**src/rtl/result_display.sv**
```systemverilog
// Binary-to-BCD converter (double dabble, one bit per clock) driving a 6-digit multiplexed 7-segment display.
// Optional build macro LEADING_ZERO_BLANK_EN blanks leading zero digits 4..1 on the display only.
module result_display #(
  parameter int SCAN_DIV = 50000
) (
  input  logic        clk,
  input  logic        reset,
  input  logic [15:0] RESULT,
  input  logic        NEG,
  input  logic        LOAD,
  output logic        BUSY,
  output logic        DONE,
  output logic [19:0] BCD,
  output logic [6:0]  SEG,
  output logic [5:0]  AN
);

  typedef enum logic [1:0] {IDLE, CONV, FIN} state_t;

  localparam int            PW      = (SCAN_DIV > 1) ? $clog2(SCAN_DIV) : 1;
  localparam logic [PW-1:0] PRE_MAX = PW'(SCAN_DIV - 1);

  state_t        r_state, w_next;
  logic [15:0]   r_sr;
  logic [19:0]   r_acc, w_adj;
  logic [3:0]    r_step;
  logic          r_neg, r_sign, r_done;
  logic [19:0]   r_bcd;
  logic [PW-1:0] r_pre;
  logic [2:0]    r_idx;
  logic          w_start, w_fin, w_conv;
  logic [3:0]    w_nib;
  logic [7:0]    w_blank;

  function automatic logic [6:0] seg7(input logic [3:0] d);
    case (d)
      4'd0: seg7 = 7'h3F;
      4'd1: seg7 = 7'h06;
      4'd2: seg7 = 7'h5B;
      4'd3: seg7 = 7'h4F;
      4'd4: seg7 = 7'h66;
      4'd5: seg7 = 7'h6D;
      4'd6: seg7 = 7'h7D;
      4'd7: seg7 = 7'h07;
      4'd8: seg7 = 7'h7F;
      4'd9: seg7 = 7'h6F;
      default: seg7 = 7'h00;
    endcase
  endfunction

  always_ff @(posedge clk or negedge reset) begin
    if (!reset) r_state <= IDLE;
    else        r_state <= w_next;
  end

  always_comb begin
    w_next = r_state;
    case (r_state)
      IDLE:    if (LOAD) w_next = CONV;
      CONV:    if (r_step == 4'd15) w_next = FIN;
      FIN:     w_next = IDLE;
      default: w_next = IDLE;
    endcase
  end

  always_comb begin
    BUSY    = (r_state != IDLE);
    w_start = (r_state == IDLE) && LOAD;
    w_conv  = (r_state == CONV);
    w_fin   = (r_state == FIN);
  end

  // add-3 correction so each nibble stays a valid decimal digit after the shift
  always_comb begin
    w_adj = r_acc;
    for (int i = 0; i < 5; i++)
      if (r_acc[4*i +: 4] >= 4'd5) w_adj[4*i +: 4] = r_acc[4*i +: 4] + 4'd3;
  end

  always_ff @(posedge clk or negedge reset) begin
    if (!reset) begin
      r_sr   <= '0;
      r_acc  <= '0;
      r_step <= '0;
      r_neg  <= 1'b0;
      r_sign <= 1'b0;
      r_bcd  <= '0;
      r_done <= 1'b0;
    end else begin
      r_done <= 1'b0;
      if (w_start) begin
        r_sr   <= RESULT;
        r_neg  <= NEG;
        r_acc  <= '0;
        r_step <= '0;
      end else if (w_conv) begin
        {r_acc, r_sr} <= {w_adj[18:0], r_sr, 1'b0};
        r_step        <= r_step + 4'd1;
      end else if (w_fin) begin
        r_bcd  <= r_acc;
        r_sign <= r_neg;
        r_done <= 1'b1;
      end
    end
  end

  assign BCD  = r_bcd;
  assign DONE = r_done;

  // free-running digit scan, independent of the converter
  always_ff @(posedge clk or negedge reset) begin
    if (!reset) begin
      r_pre <= '0;
      r_idx <= '0;
    end else if (r_pre == PRE_MAX) begin
      r_pre <= '0;
      r_idx <= (r_idx == 3'd5) ? 3'd0 : r_idx + 3'd1;
    end else begin
      r_pre <= r_pre + 1'b1;
    end
  end

  always_comb begin
    w_blank = '0;
`ifdef LEADING_ZERO_BLANK_EN
    w_blank[4] = (r_bcd[19:16] == 4'd0);
    w_blank[3] = w_blank[4] && (r_bcd[15:12] == 4'd0);
    w_blank[2] = w_blank[3] && (r_bcd[11:8]  == 4'd0);
    w_blank[1] = w_blank[2] && (r_bcd[7:4]   == 4'd0);
`endif
  end

  always_comb begin
    w_nib = r_bcd[3:0];
    case (r_idx)
      3'd1:    w_nib = r_bcd[7:4];
      3'd2:    w_nib = r_bcd[11:8];
      3'd3:    w_nib = r_bcd[15:12];
      3'd4:    w_nib = r_bcd[19:16];
      default: w_nib = r_bcd[3:0];
    endcase
  end

  always_comb begin
    AN  = 6'b111111;
    SEG = 7'h00;
    if (r_idx <= 3'd5) AN = ~(6'b000001 << r_idx);
    if (r_idx == 3'd5)     SEG = r_sign ? 7'h40 : 7'h00;
    else if (r_idx < 3'd5) SEG = w_blank[r_idx] ? 7'h00 : seg7(w_nib);
  end

endmodule

```
**config.mk**
```make
export PLATFORM = ihp-sg13g2
export DESIGN_NAME = result_display
export DESIGN_NICKNAME = d
export VERILOG_FILES = /design/src/rtl/result_display.sv
export SDC_FILE = /design/constraint.sdc
export NUM_CORES = 1
export LEC_CHECK = 0
export BUFFER_PORTS_ARGS = -buffer_cell sg13g2_buf_2
export CELL_PAD_IN_SITES_DETAIL_PLACEMENT = 1
export CELL_PAD_IN_SITES_GLOBAL_PLACEMENT = 2
export CORE_ASPECT_RATIO = 1.25
export CORE_MARGIN = 24
export CORE_UTILIZATION = 36
export CTS_CLUSTER_DIAMETER = 80
export CTS_CLUSTER_SIZE = 4
export DETAILED_ROUTE_END_ITERATION = 6
export GPL_TIMING_DRIVEN = 0
export PLACE_DENSITY_LB_ADDON = 0.1
export SYNTH_ARGS = -nofsm -noshare
export SYNTH_HDL_FRONTEND = slang
export SYNTH_SLANG_ARGS = --single-unit
```
**constraint.sdc**
```tcl
create_clock -name clk -period 1.2 [get_ports clk]
set_input_delay 0.06 -clock clk [delete_from_list [all_inputs] [get_ports clk]]
set_output_delay 0.06 -clock clk [all_outputs]
set_load 0.02 [all_outputs]
```
======== After elaboration in Yosys (flattened, before gate mapping) ========
Memory sizes are Yosys's and may differ from the RTL's.
Index checks and enable logic that the tools add are counted.
word-level totals
  flip-flop bits (word level) ............. 84
  memory bits (read-only) ................. 120
  bits of input ports ..................... 20
  output and inout bits ................... 35
  logic and storage cells ................. 75
  memories kept ........................... 2
memories
  memory           words  width  read ports  clocked after Yosys merged registers in  write ports  RTL line  RTL
  (no name shown)  16     7      1           0                                        0            36        case (d)
  (no name shown)  8      1      1           0                                        0            149       else if (r_idx < 3'd5) SEG = w_blank[r_idx] ? 7'h00 : seg7(w_nib);
operators by class
  add/sub/neg operators ................... 8
  order comparisons ....................... 8
  eq/ne operators ......................... 11
  shift operators ......................... 1
  multiplexer cells ....................... 26
  bitwise logic cells ..................... 3
  reductions and logical operators ........ 6
operators with widths
  operator                                                               number
  16-bit 2-to-1 mux                                                      3
  20-bit 2-to-1 mux                                                      2
  7-bit 2-to-1 mux                                                       4
  4-bit 2-to-1 mux                                                       6
  4-bit by 3-bit >= comparator with 1-bit output, second input constant  5
  16-bit by 1-bit adder with 16-bit output, second input constant        1
  4-bit by 2-bit adder with 4-bit output, second input constant          4
  16-bit equality test, second input constant                            1
  4-bit case mux with 4 select lines                                     1
  3-bit by 2-bit equality test with 1-bit output, second input constant  2
  3-bit equality test, second input constant                             2
  3-bit 2-to-1 mux                                                       2
  6-bit 2-to-1 mux                                                       1
  6-bit inverter                                                         1
  1-bit by 3-bit left shift with 6-bit output, first input constant      1
  4-bit by 1-bit adder with 4-bit output, second input constant          1
  4-bit equality test, second input constant                             1
  3-bit by 4-bit < comparator with 1-bit output, second input constant   1
  1-bit 2-to-1 mux                                                       4
  2-bit 2-to-1 mux                                                       2
  2-bit case mux with 2 select lines                                     1
  2-bit nonzero test                                                     2
  3-bit by 1-bit adder with 3-bit output, second input constant          1
  3-bit by 2-bit adder with 3-bit output, second input constant          1
  12 further kinds                                                       13

======== Longest topological paths before layout ========
Gate-level depths: netlist of the first run.
An unclocked memory read counts as a cell.
  depth in word-level cells ............... 6
  mapped depth ............................ 9
  mapped depth without buffers ............ 6

======== Least setup slack after synthesis of the first run ========
Ideal clock, no wire load.
  path kind ............................... reg2out
  start point ............................. register r_idx[1]
  end point ............................... output SEG[3]
  arrival ................................. 1.133 ns
  data required time ...................... 1.140 ns
  setup slack ............................. 0.007 ns
  cell stages (with the launch flop) ...... 9
  path buffers ............................ 3
  cells stage by stage .................... dfrbpq_1 > buf_8 > buf_4 > o21ai_1 > a221oi_1 > buf_4 > xor2_1 > nor2_1 > nor4_2
between the ends
  cells in the longest elaborated chain, start to end .. 6
  elaborated cells between the ends (all ways) .. 13
  classes of those cells .................. order compare: 1; eq/ne: 5; mux: 5; memory: 2
RTL lines
  what                                               RTL line  RTL
  start: declaration                                 30        logic [2:0] r_idx;
  start signal: assignment                           117       r_idx <= (r_idx == 3'd5) ? 3'd0 : r_idx + 3'd1;
  3-bit equality test, or another cell as far along  135       case (r_idx)
  4-bit case mux with 4 select lines                 135
  memory read 16 x 7 bit                             -
  7-bit 2-to-1 mux (2 in series)                     149
  7-bit 2-to-1 mux *                                 148       if (r_idx == 3'd5) SEG = r_sign ? 7'h40 : 7'h00;
  end: declaration                                   14        output logic [6:0] SEG,
Mark *: on every way between the ends. The rest lies on a longest branch, timed or not. The select of a mux whose other input is x is not followed.

======== Worst setup path after layout of the first run ========
  start point ............................. register r_idx[1]
  end point ............................... output SEG[5]
Same word-level chain as after synthesis.

==> out/metrics.yaml, run 1 <==
status: "complete, but fails checks"
violations: "fanout limit, setup timing"
grt_pass1_vias: 3880
power.density_nw_per_um2: 1020
vias: 3597
coreArea_um2: 20700
dp_hpwl_mm: 12.5
total_power_mw: 10.4
mostFrequentLayoutCells: "79 x dfrbpq_1, 67 x buf_2, 62 x buf_1"
cp_cell_sequence: "buf_8, buf_16, buf_16, buf_16, nand2b_1, o21ai_1, a221oi_1, buf_2, buf_8, nand2b_2, o21ai_1, a221oi_1, buf_2"
crit_path_max_fanout: 6
vdd_ir_drop_max_mv: 14.7
dr.pass1.iters: 4
cts_tree: "built"
die_area_um2: 37600
yosys_warnings: 1
die_w_um: 178
avgSynthCellArea_um2: 17.5
pin_count: 55
period_share: 1.48
seqPwrFrac: 0.498
grt_pass1_wl_mm: 26.5
first_iter_violations: 144
hold_viol: 0
slowest_delay_ns: 0.19
slowest_stage: "dfrbpq_2"
drt_wl_total_mm: 17.2
r2r_slack_ns: 0.03
final-setup-viol-count: 9
switchingPower_mw: 2.53
cap_violations: 0
drv_fanout: 1
tapCellCount: 0
arrival_ns: 1.72
clk_pin_slew_ns: 0.03
p_leak_nw: 681
syn2layout_area_growth_pct: 32.9
worst_slack_ns: -0.579
clock-root-buffer: "buf_8"
num-fill-cells: 1370
maxSlewViolCount: 0
cts_buffer_depth: 2
gr-total-overflow: 0
initial_core_util: 0.370
synth.distinct_cells: 33
fin_worst_skew_ns: 0.00567
htreeDepth: 4
p_clk_frac: 0.284
critPathTopFamily: "buffers and inverters"
cts_inserted_buffers: 17
grt.total_usage: 0.0622
clk_latency_ns: 0.30
die_h_um: 211
finalInstanceArea_um2: 10200
n_antenna_cell: 0
fmax_ghz: 0.562
yosysSeqAreaShare: 0.538
final_common_cell: "dfrbpq_1"
synth_area_um2: 7650
synth_seq_cells: 84
antenna_found_initial: 0
internal_power_mw: 7.86
drc_errors: 0
path_buf_inv: 7
syn-num-nets: 457
worstSetupPathType: "reg2out"
io_buffers: 54
final.min_clock_period_ns: 1.78
tightest_slew_ns: 0.296
synth_cells: 437
start_kind: "flop"
slew_headroom: 0.882
core.rowCount: 42
pre_cts_ws_ns: -0.741
layout-drive-gt1-share: 0.217
hp-class: "in2reg"
fin_nets: 615
grt_max_degree: 17
worst-endpoint-required_ns: 1.14
final_antenna_net_count: 0
viasPerCell: 5.95
gp_congestion: 0.510
wire_per_inst_um: 28.4
crit_top_cell: "buf_16"
p_sw_frac: 0.243
combPwrFrac: 0.217
rsz0062_at_grt: "yes"
critical_path.endpoint_type: "primary output"
clock-sinks: 84
post_dp_cell_area_um2: 8380
postLayoutCoreUtil: 0.492
-- cells in the mapped netlist (all sizes together) --
| library cell | number | area (um^2) |
|---|---|---|
| nor3 | 15 | 136 |
| buf | 32 | 327 |
| nor4 | 2 | 32.7 |
| xor2 | 10 | 145 |
| or2 | 1 | 9.07 |
| a21o | 4 | 50.8 |
| xnor2 | 13 | 189 |
| or3 | 3 | 38.1 |
| o21ai | 42 | 381 |
| mux2 | 27 | 490 |
| nand2 | 60 | 435 |
| a22oi | 22 | 239 |
| nor2 | 33 | 243 |
| a21oi | 8 | 72.6 |
| a221oi | 4 | 58.1 |
| inv | 17 | 92.5 |
| dfrbpq | 84 | 4120 |
| nand4 | 4 | 43.5 |
| nor2b | 5 | 45.4 |
| nand3b | 1 | 12.7 |
| and4 | 5 | 74.4 |
| and3 | 1 | 12.7 |
| and2 | 9 | 81.6 |
| nand3 | 17 | 154 |
| nand2b | 18 | 169 |
-- kinds of logic (layout without fill, tap and decap cells) --
| group | count (synthesis) | in the layout | share of synthesized area |
|---|---|---|---|
| AOI/OAI and AO/OA | 80 | 80 | 0.105 |
| xor gates and xnor gates | 23 | 23 | 0.0437 |
| muxes | 27 | 27 | 0.0641 |
| and+or+nand+nor | 174 | 174 | 0.195 |
| DFF | 84 | 84 | 0.538 |
| buffers and inverters | 49 | 217 | 0.0548 |
-- stage by stage --
step,hold WS (ns),TNS (ns),instances
CTS,0.136,-3.81,586
global route,0.167,-4.98,605
floorplan,0.157,0,437
detailed placement,0.251,-8.03,524
global placement,0.244,-17.31,491
finish,0.128,-3.83,605
-- worst paths after layout --
path                                           start              endpoint  cells after the start
min in group asynchronous                      reset    BCD[1]$_DFFE_PN0P_                      2
worst min register to register  r_sr[15]$_DFFE_PN0P_  r_sr[15]$_DFFE_PN0P_                      2
max in group asynchronous                      reset  r_acc[2]$_DFFE_PN0P_                      4
worst min-delay path                            LOAD   r_sr[0]$_DFFE_PN0P_                      3
worst max-delay path            r_idx[1]$_DFFE_PN0P_                SEG[5]                     13
worst max register to register    r_pre[2]$_DFF_PN0_   r_pre[15]$_DFF_PN0_                      6
-- worst min-delay path: cells and delay by family --
family	cells	cell delay, ns
compound gates	1	0.09
simple gates	1	0.17
buf+inv	1	0.06
-- state kept, by name, indices dropped and copies added, names as in the netlist --
register,count
r_step,4
DONE,1
r_acc,20
r_sign,1
r_idx,3
r_neg,1
r_sr,16
r_pre,16
r_state,2
BCD,20
-- layout make-up --
| type | count | area, um^2 | area share |
|---|---|---|---|
| multi-input combinational | 304 | 3160 | 0.311 |
| inverter | 17 | 92.5 | 0.00911 |
| timing repair buffer | 143 | 1630 | 0.160 |
| clock inverter | 12 | 65.3 | 0.00643 |
| clock buffer | 17 | 749 | 0.0737 |
| sequential | 84 | 4120 | 0.406 |
| buffer | 28 | 341 | 0.0336 |
-- power groups by stage --
stage                     combinational [mW]  clock [mW]  sequential, mW
after floorplan                         1.31           0            5.15
after global placement                  1.94           0            5.21
after detailed placement                2.05           0            5.21
after CTS                               2.17        3.00            5.18
after global routing                    2.52        3.12            5.24
final                                   2.26        2.96            5.18
-- what timing repair did --
| action | in CTS | in global routing |
|---|---|---|
| pin swaps | 14 | 11 |
| endpoints found under the setup margin | 42 | 52 |
| resized for setup | 41 | 28 |
| setup buffers | 20 | 20 |
| gates cloned | 0 | 0 |
| hold buffers | 17 | 0 |
| hold endpoints to repair | 17 | 0 |
-- layer usage --
layer   wire length (um)  GRT usage
Metal4               165          0
Metal2              9950      0.162
Metal3              7060     0.0933
Metal5                 0          0
Power figures use the tool's default switching activity.
==> run 2, diff against run 1 <==
CTS_BUF_LIST = sg13g2_buf_8   (was default)
PLACE_DENSITY = 0.76   (was default)
PLACE_DENSITY_LB_ADDON = default   (was 0.1)
SKIP_LAST_GASP = 1   (was default)
==> out/metrics.yaml, run 2 (synthesized netlist as in run 1, its figures left out) <==
final_common_cell: "dfrbpq_1"
io_buffers: 54
hp-class: "in2reg"
grt_max_degree: 17
core.rowCount: 42
path_depth: 11
grt_pass1_vias: 3854
fin_worst_skew_ns: 0.00386
r2r-start: "r_state[1]$_DFFE_PN0P_"
p_leak_nw: 706
clock-sinks: 84
critPathTopFamily: "buffers and inverters"
final-setup-viol-count: 7
hold_start: "RESULT[8]"
fin_nets: 599
crit_end: "SEG[0]"
cap_violations: 0
power.density_nw_per_um2: 981
path_buf_inv: 6
final.min_clock_period_ns: 1.70
first_iter_violations: 164
cp-startpoint: "r_idx[0]$_DFFE_PN0P_"
cp_cell_sequence: "buf_16, buf_2, buf_2, nand4_1, nand4_1, buf_4, buf_1, a21oi_1, or2_1, a21oi_1, buf_2"
tapCellCount: 0
dp_hpwl_mm: 12.7
worstSetupPathType: "reg2out"
die_h_um: 211
vdd_ir_drop_max_mv: 9.89
viasPerCell: 6.15
slew_headroom: 0.888
cts_tree: "built"
worst-endpoint-required_ns: 1.14
status: "complete, but fails checks"
hold_viol: 0
crit_path_max_fanout: 8
drc_errors: 0
drv_fanout: 1
gr-total-overflow: 0
die_w_um: 178
slowest_delay_ns: 0.23
violations: "fanout limit, setup timing"
rr_worst_depth: 8
syn2layout_area_growth_pct: 23.3
total_power_mw: 9.25
layout-drive-gt1-share: 0.219
slowest_stage: "dfrbpq_2"
cts_inserted_buffers: 17
wire_per_inst_um: 29.1
htreeDepth: 4
rsz0062_at_grt: "yes"
arrival_ns: 1.64
setup_tns_ns: -3.36
initial_core_util: 0.370
vias: 3624
dr.pass1.iters: 4
pin_count: 55
grt_pass1_wl_mm: 26.7
postLayoutCoreUtil: 0.457
start_kind: "flop"
r2r_slack_ns: 0.08
drt_wl_total_mm: 17.1
coreArea_um2: 20700
maxSlewViolCount: 0
worst_slack_ns: -0.505
gp_congestion: 0.486
r2r-end: "r_acc[9]$_DFFE_PN0P_"
fmax_ghz: 0.587
clock-root-buffer: "buf_8"
tightest_slew_ns: 0.281
mostFrequentLayoutCells: "79 x dfrbpq_1, 72 x buf_2, 63 x buf_1"
clk_latency_ns: 0.23
grt.total_usage: 0.0628
antenna_found_initial: 0
critical_path.endpoint_type: "primary output"
cts_buffer_depth: 2
n_antenna_cell: 0
die_area_um2: 37600
clk_pin_slew_ns: 0.03
crit_top_cell: "buf_2"
period_share: 1.42
final_antenna_net_count: 0
==> run 2: cell count changes in the layout (fill, tap and decap cells not counted) <==
| cell | delta |
|---|---|
| buf_8 | +9 |
| dlygate4sd3_1 | -14 |
| nor2_1 | -2 |
| and4_2 | +1 |
| buf_2 | +5 |
| buf_1 | +1 |
| buf_16 | -17 |
| nand2_2 | -2 |
| and4_1 | -1 |
| nor2_2 | +2 |
| nand2_1 | +2 |
==> run 2: worst min-delay path: stages <==
cell	delay (ns)
buf_2	0.05
a22oi_1	0.05
nand2_1	0.03
==> run 2: worst min-delay path by stage <==
| stage | cells after the start | to |
|---|---|---|
| after floorplan | 0 | BCD[0]$_DFFE_PN0P_ |
| after global placement | 3 | r_sr[13]$_DFFE_PN0P_ |
| after detailed placement | 3 | r_sr[8]$_DFFE_PN0P_ |
| after CTS | 3 | r_sr[12]$_DFFE_PN0P_ |
| after global routing | 2 | r_neg$_DFFE_PN0P_ |
| final | 3 | r_sr[8]$_DFFE_PN0P_ |
==> run 2: cell type report <==
class | instances | area, um^2
Buffer | 28 | 292
Clock buffer | 17 | 401
Clock inverter | 12 | 65.3
Fill cell | 1423 | 11200
Inverter | 17 | 92.5
Multi-Input combinational cell | 304 | 3160
Sequential cell | 84 | 4120
Timing Repair Buffer | 127 | 1290
==> run 2: per-layer routing <==
layer   GRT usage  wire (um)  vias to the layer above
Metal1          -          -                     1862
Metal2      0.165       9740                     1720
Metal3     0.0933       7150                       42
Metal4   0.000471        250                        0
Metal5          0          0                        -
==> run 2: report_power, final <==
part	internal [mW]	switching, mW
clock network	1.06	0.749
registers	4.79	0.387
logic	1.02	1.24
total	6.87	2.37
==> run 2: through the flow <==
| stage | cells | setup WS [ns] | area (um^2) | hold WS [ns] |
|---|---|---|---|---|
| 2_1_floorplan | 437 | 0.00727 | 7650 | 0.157 |
| 3_3_place_gp | 491 | -0.198 | 8140 | 0.247 |
| 3_5_place_dp | 525 | -0.756 | 8380 | 0.252 |
| 4_1_cts | 574 | -0.498 | 9250 | 0.000227 |
| 5_1_grt | 589 | -0.610 | 9430 | 0.000519 |
| 6_report | 589 | -0.505 | 9430 | 0.0191 |
==> run 2: timing repair <==
| action | 4_1_cts | 5_1_grt |
|---|---|---|
| resized for setup | 46 | 17 |
| endpoints found under the setup margin | 35 | 50 |
| setup buffers | 24 | 13 |
| hold buffers | 1 | 2 |
| pin swaps | 18 | 15 |
| hold endpoints to repair | 1 | 2 |
==> run 3, diff against run 2 <==
ABC_AREA = 1   (was default)
CORE_UTILIZATION = 35   (was 36)
MAX_ROUTING_LAYER = Metal4   (was default)
PLACE_DENSITY = 0.77   (was 0.76)
==> out/metrics.yaml, run 3 <==
p_leak_nw: 646
dpl.cell_count: 535
hold_depth: 2
synth_seq_cells: 84
rsz0062_at_grt: "yes"
cap_violations: 0
status: "complete, but fails checks"
fin_worst_skew_ns: 0.00392
tapCellCount: 0
arrival_ns: 1.57
n_antenna_cell: 0
core.rowCount: 41
clock-root-buffer: "buf_8"
combPwrFrac: 0.312
start_kind: "flop"
tightest_slew_ns: 0.257
synth_area_um2: 7170
clock-sinks: 84
gr-total-overflow: 0
final_antenna_net_count: 0
synth.area.top_cells: "dfrbpq_1 57%, o21ai_1 6.8%, inv_1 5.4%"
final.min_clock_period_ns: 1.63
fin_nets: 645
syn2layout_area_growth_pct: 28.1
dp_hpwl_mm: 12.9
die_area_um2: 36600
clk_latency_ns: 0.23
syn-num-nets: 473
antenna_found_initial: 0
final_common_cell: "buf_1"
yosys_warnings: 1
switchingPower_mw: 3.12
clk_pin_slew_ns: 0.03
viasPerCell: 5.76
first_iter_violations: 154
cts_tree: "built"
slew_headroom: 0.897
cts_inserted_buffers: 17
synth_common_cells: "84 x dfrbpq_1, 71 x inv_1, 54 x o21ai_1, 52 x nand2_1, 49 x nor2_1"
seqPwrFrac: 0.518
vdd_ir_drop_max_mv: 14.9
layout-drive-gt1-share: 0.237
cts_buffer_depth: 2
internal_power_mw: 7.58
grt.total_usage: 0.0903
p_sw_frac: 0.292
worstSetupPathType: "reg2out"
violations: "fanout limit, setup timing"
grt_max_degree: 17
synth.distinct_cells: 24
pre_cts_ws_ns: -0.514
die_w_um: 176
drc_errors: 0
htreeDepth: 4
p_clk_frac: 0.171
final_cells: 638
grt_pass1_vias: 3788
crit_path_max_fanout: 3
pin_count: 55
dr.pass1.iters: 4
grt_pass1_wl_mm: 26.5
maxSlewViolCount: 0
synth_ff_type: "dfrbpq_1"
final-setup-viol-count: 11
hp-class: "in2reg"
rr_worst_depth: 9
mostFrequentLayoutCells: "93 x buf_1, 74 x dfrbpq_1, 73 x inv_1"
fmax_ghz: 0.615
worst_slack_ns: -0.427
wire_per_inst_um: 27.5
synth_area_leader_cell: "dfrbpq_1"
die_h_um: 208
power.density_nw_per_um2: 1170
coreArea_um2: 19800
worst-endpoint-required_ns: 1.14
critical_path.endpoint_type: "primary output"
period_share: 1.36
drv_fanout: 1
yosysSeqAreaShare: 0.574
synth_top_area_frac: 0.574
drt_wl_total_mm: 17.5
hold_viol: 0
vias: 3678
num-fill-cells: 1407
synth_most_common_cell: "dfrbpq_1"
avgSynthCellArea_um2: 15.8
initial_core_util: 0.362
synth_cells: 453
gp_congestion: 0.649
io_buffers: 54
==> run 3: routing by layer <==
| metal | vias to the layer above | GRT usage | wire (um) |
|---|---|---|---|
| Metal1 | 1928 | - | - |
| Metal2 | 1713 | 0.178 | 10400 |
| Metal3 | 37 | 0.0925 | 6940 |
| Metal4 | 0 | 0 | 223 |
| Metal5 | - | - | 0 |
==> run 3: final timing paths <==
path / slack, ns / endpoint / from
worst max-delay path: -0.43 / SEG[3] / r_idx[1]$_DFFE_PN0P_
worst min-delay path: 0.03 / r_neg$_DFFE_PN0P_ / NEG
worst max register to register: -0.11 / r_pre[15]$_DFF_PN0_ / r_pre[0]$_DFF_PN0_
worst min register to register: 0.29 / r_pre[12]$_DFF_PN0_ / r_pre[12]$_DFF_PN0_
max in group asynchronous: 0.26 / r_acc[10]$_DFFE_PN0P_ / reset
min in group asynchronous: 0.17 / BCD[9]$_DFFE_PN0P_ / reset
==> run 3: kinds of logic after synthesis <==
group	Yosys count	synth area share
multiplexers	2	0.00506
XOR/XNOR	7	0.0142
AO/OA/AOI/OAI	114	0.153
flip-flops	84	0.574
AND/OR/NAND/NOR	163	0.188
buffers and inverters	83	0.0661
==> run 3: cell type report <==
| type | count | area, um^2 | share of cell area |
|---|---|---|---|
| sequential | 84 | 4130 | 0.450 |
| multi-input combinational | 286 | 2730 | 0.297 |
| timing repair buffer | 153 | 1330 | 0.145 |
| inverter | 71 | 410 | 0.0447 |
| clock buffer | 17 | 401 | 0.0437 |
| buffer | 12 | 90.7 | 0.00988 |
| clock inverter | 15 | 81.6 | 0.00889 |
==> run 3: power groups by stage <==
| stage | Sequential [mW] | Combinational [mW] | Clock [mW] |
|---|---|---|---|
| final | 5.54 | 3.34 | 1.83 |
| after global routing | 5.63 | 3.71 | 1.98 |
| after CTS | 5.55 | 3.09 | 1.87 |
| after detailed placement | 5.58 | 2.90 | 0 |
| after global placement | 5.57 | 2.73 | 0 |
| after floorplan | 5.60 | 1.71 | 0 |
==> run 3: metrics by stage <==
stage / instance area, um^2 / setup TNS (ns) / total power, mW / hold WS, ns / util
floorplan: 7250 / -0.629 / 7.30 / 0.157 / -
global placement: 7740 / -19.51 / 8.30 / 0.246 / 0.391
detailed placement: 7950 / -8.55 / 8.49 / 0.251 / 0.402
CTS: 8810 / -3.31 / 10.5 / 0.00188 / 0.445
global route: 9180 / -4.78 / 11.3 / 0.00314 / 0.464
finish: 9180 / -3.18 / 10.7 / 0.0255 / 0.464
==> run 3: what timing repair did <==
| action | CTS | global route |
|---|---|---|
| setup endpoints to repair | 45 | 68 |
| endpoints found under the hold margin | 0 | 1 |
| gates resized for setup | 25 | 31 |
| hold buffers | 0 | 1 |
| setup buffers | 42 | 34 |
| pin swaps | 18 | 28 |
==> run 3: worst max-delay path, cell delays in order (launching register included) <==
cell,delay (ns)
dfrbpq_2,0.20
inv_2,0.05
nor2_2,0.07
nand2_2,0.07
buf_1,0.09
o21ai_1,0.18
nor3_2,0.08
inv_2,0.06
nor2_1,0.04
o21ai_1,0.12
inv_1,0.09
nor2_2,0.10
nor2b_2,0.05
nor2_2,0.06
buf_8,0.08
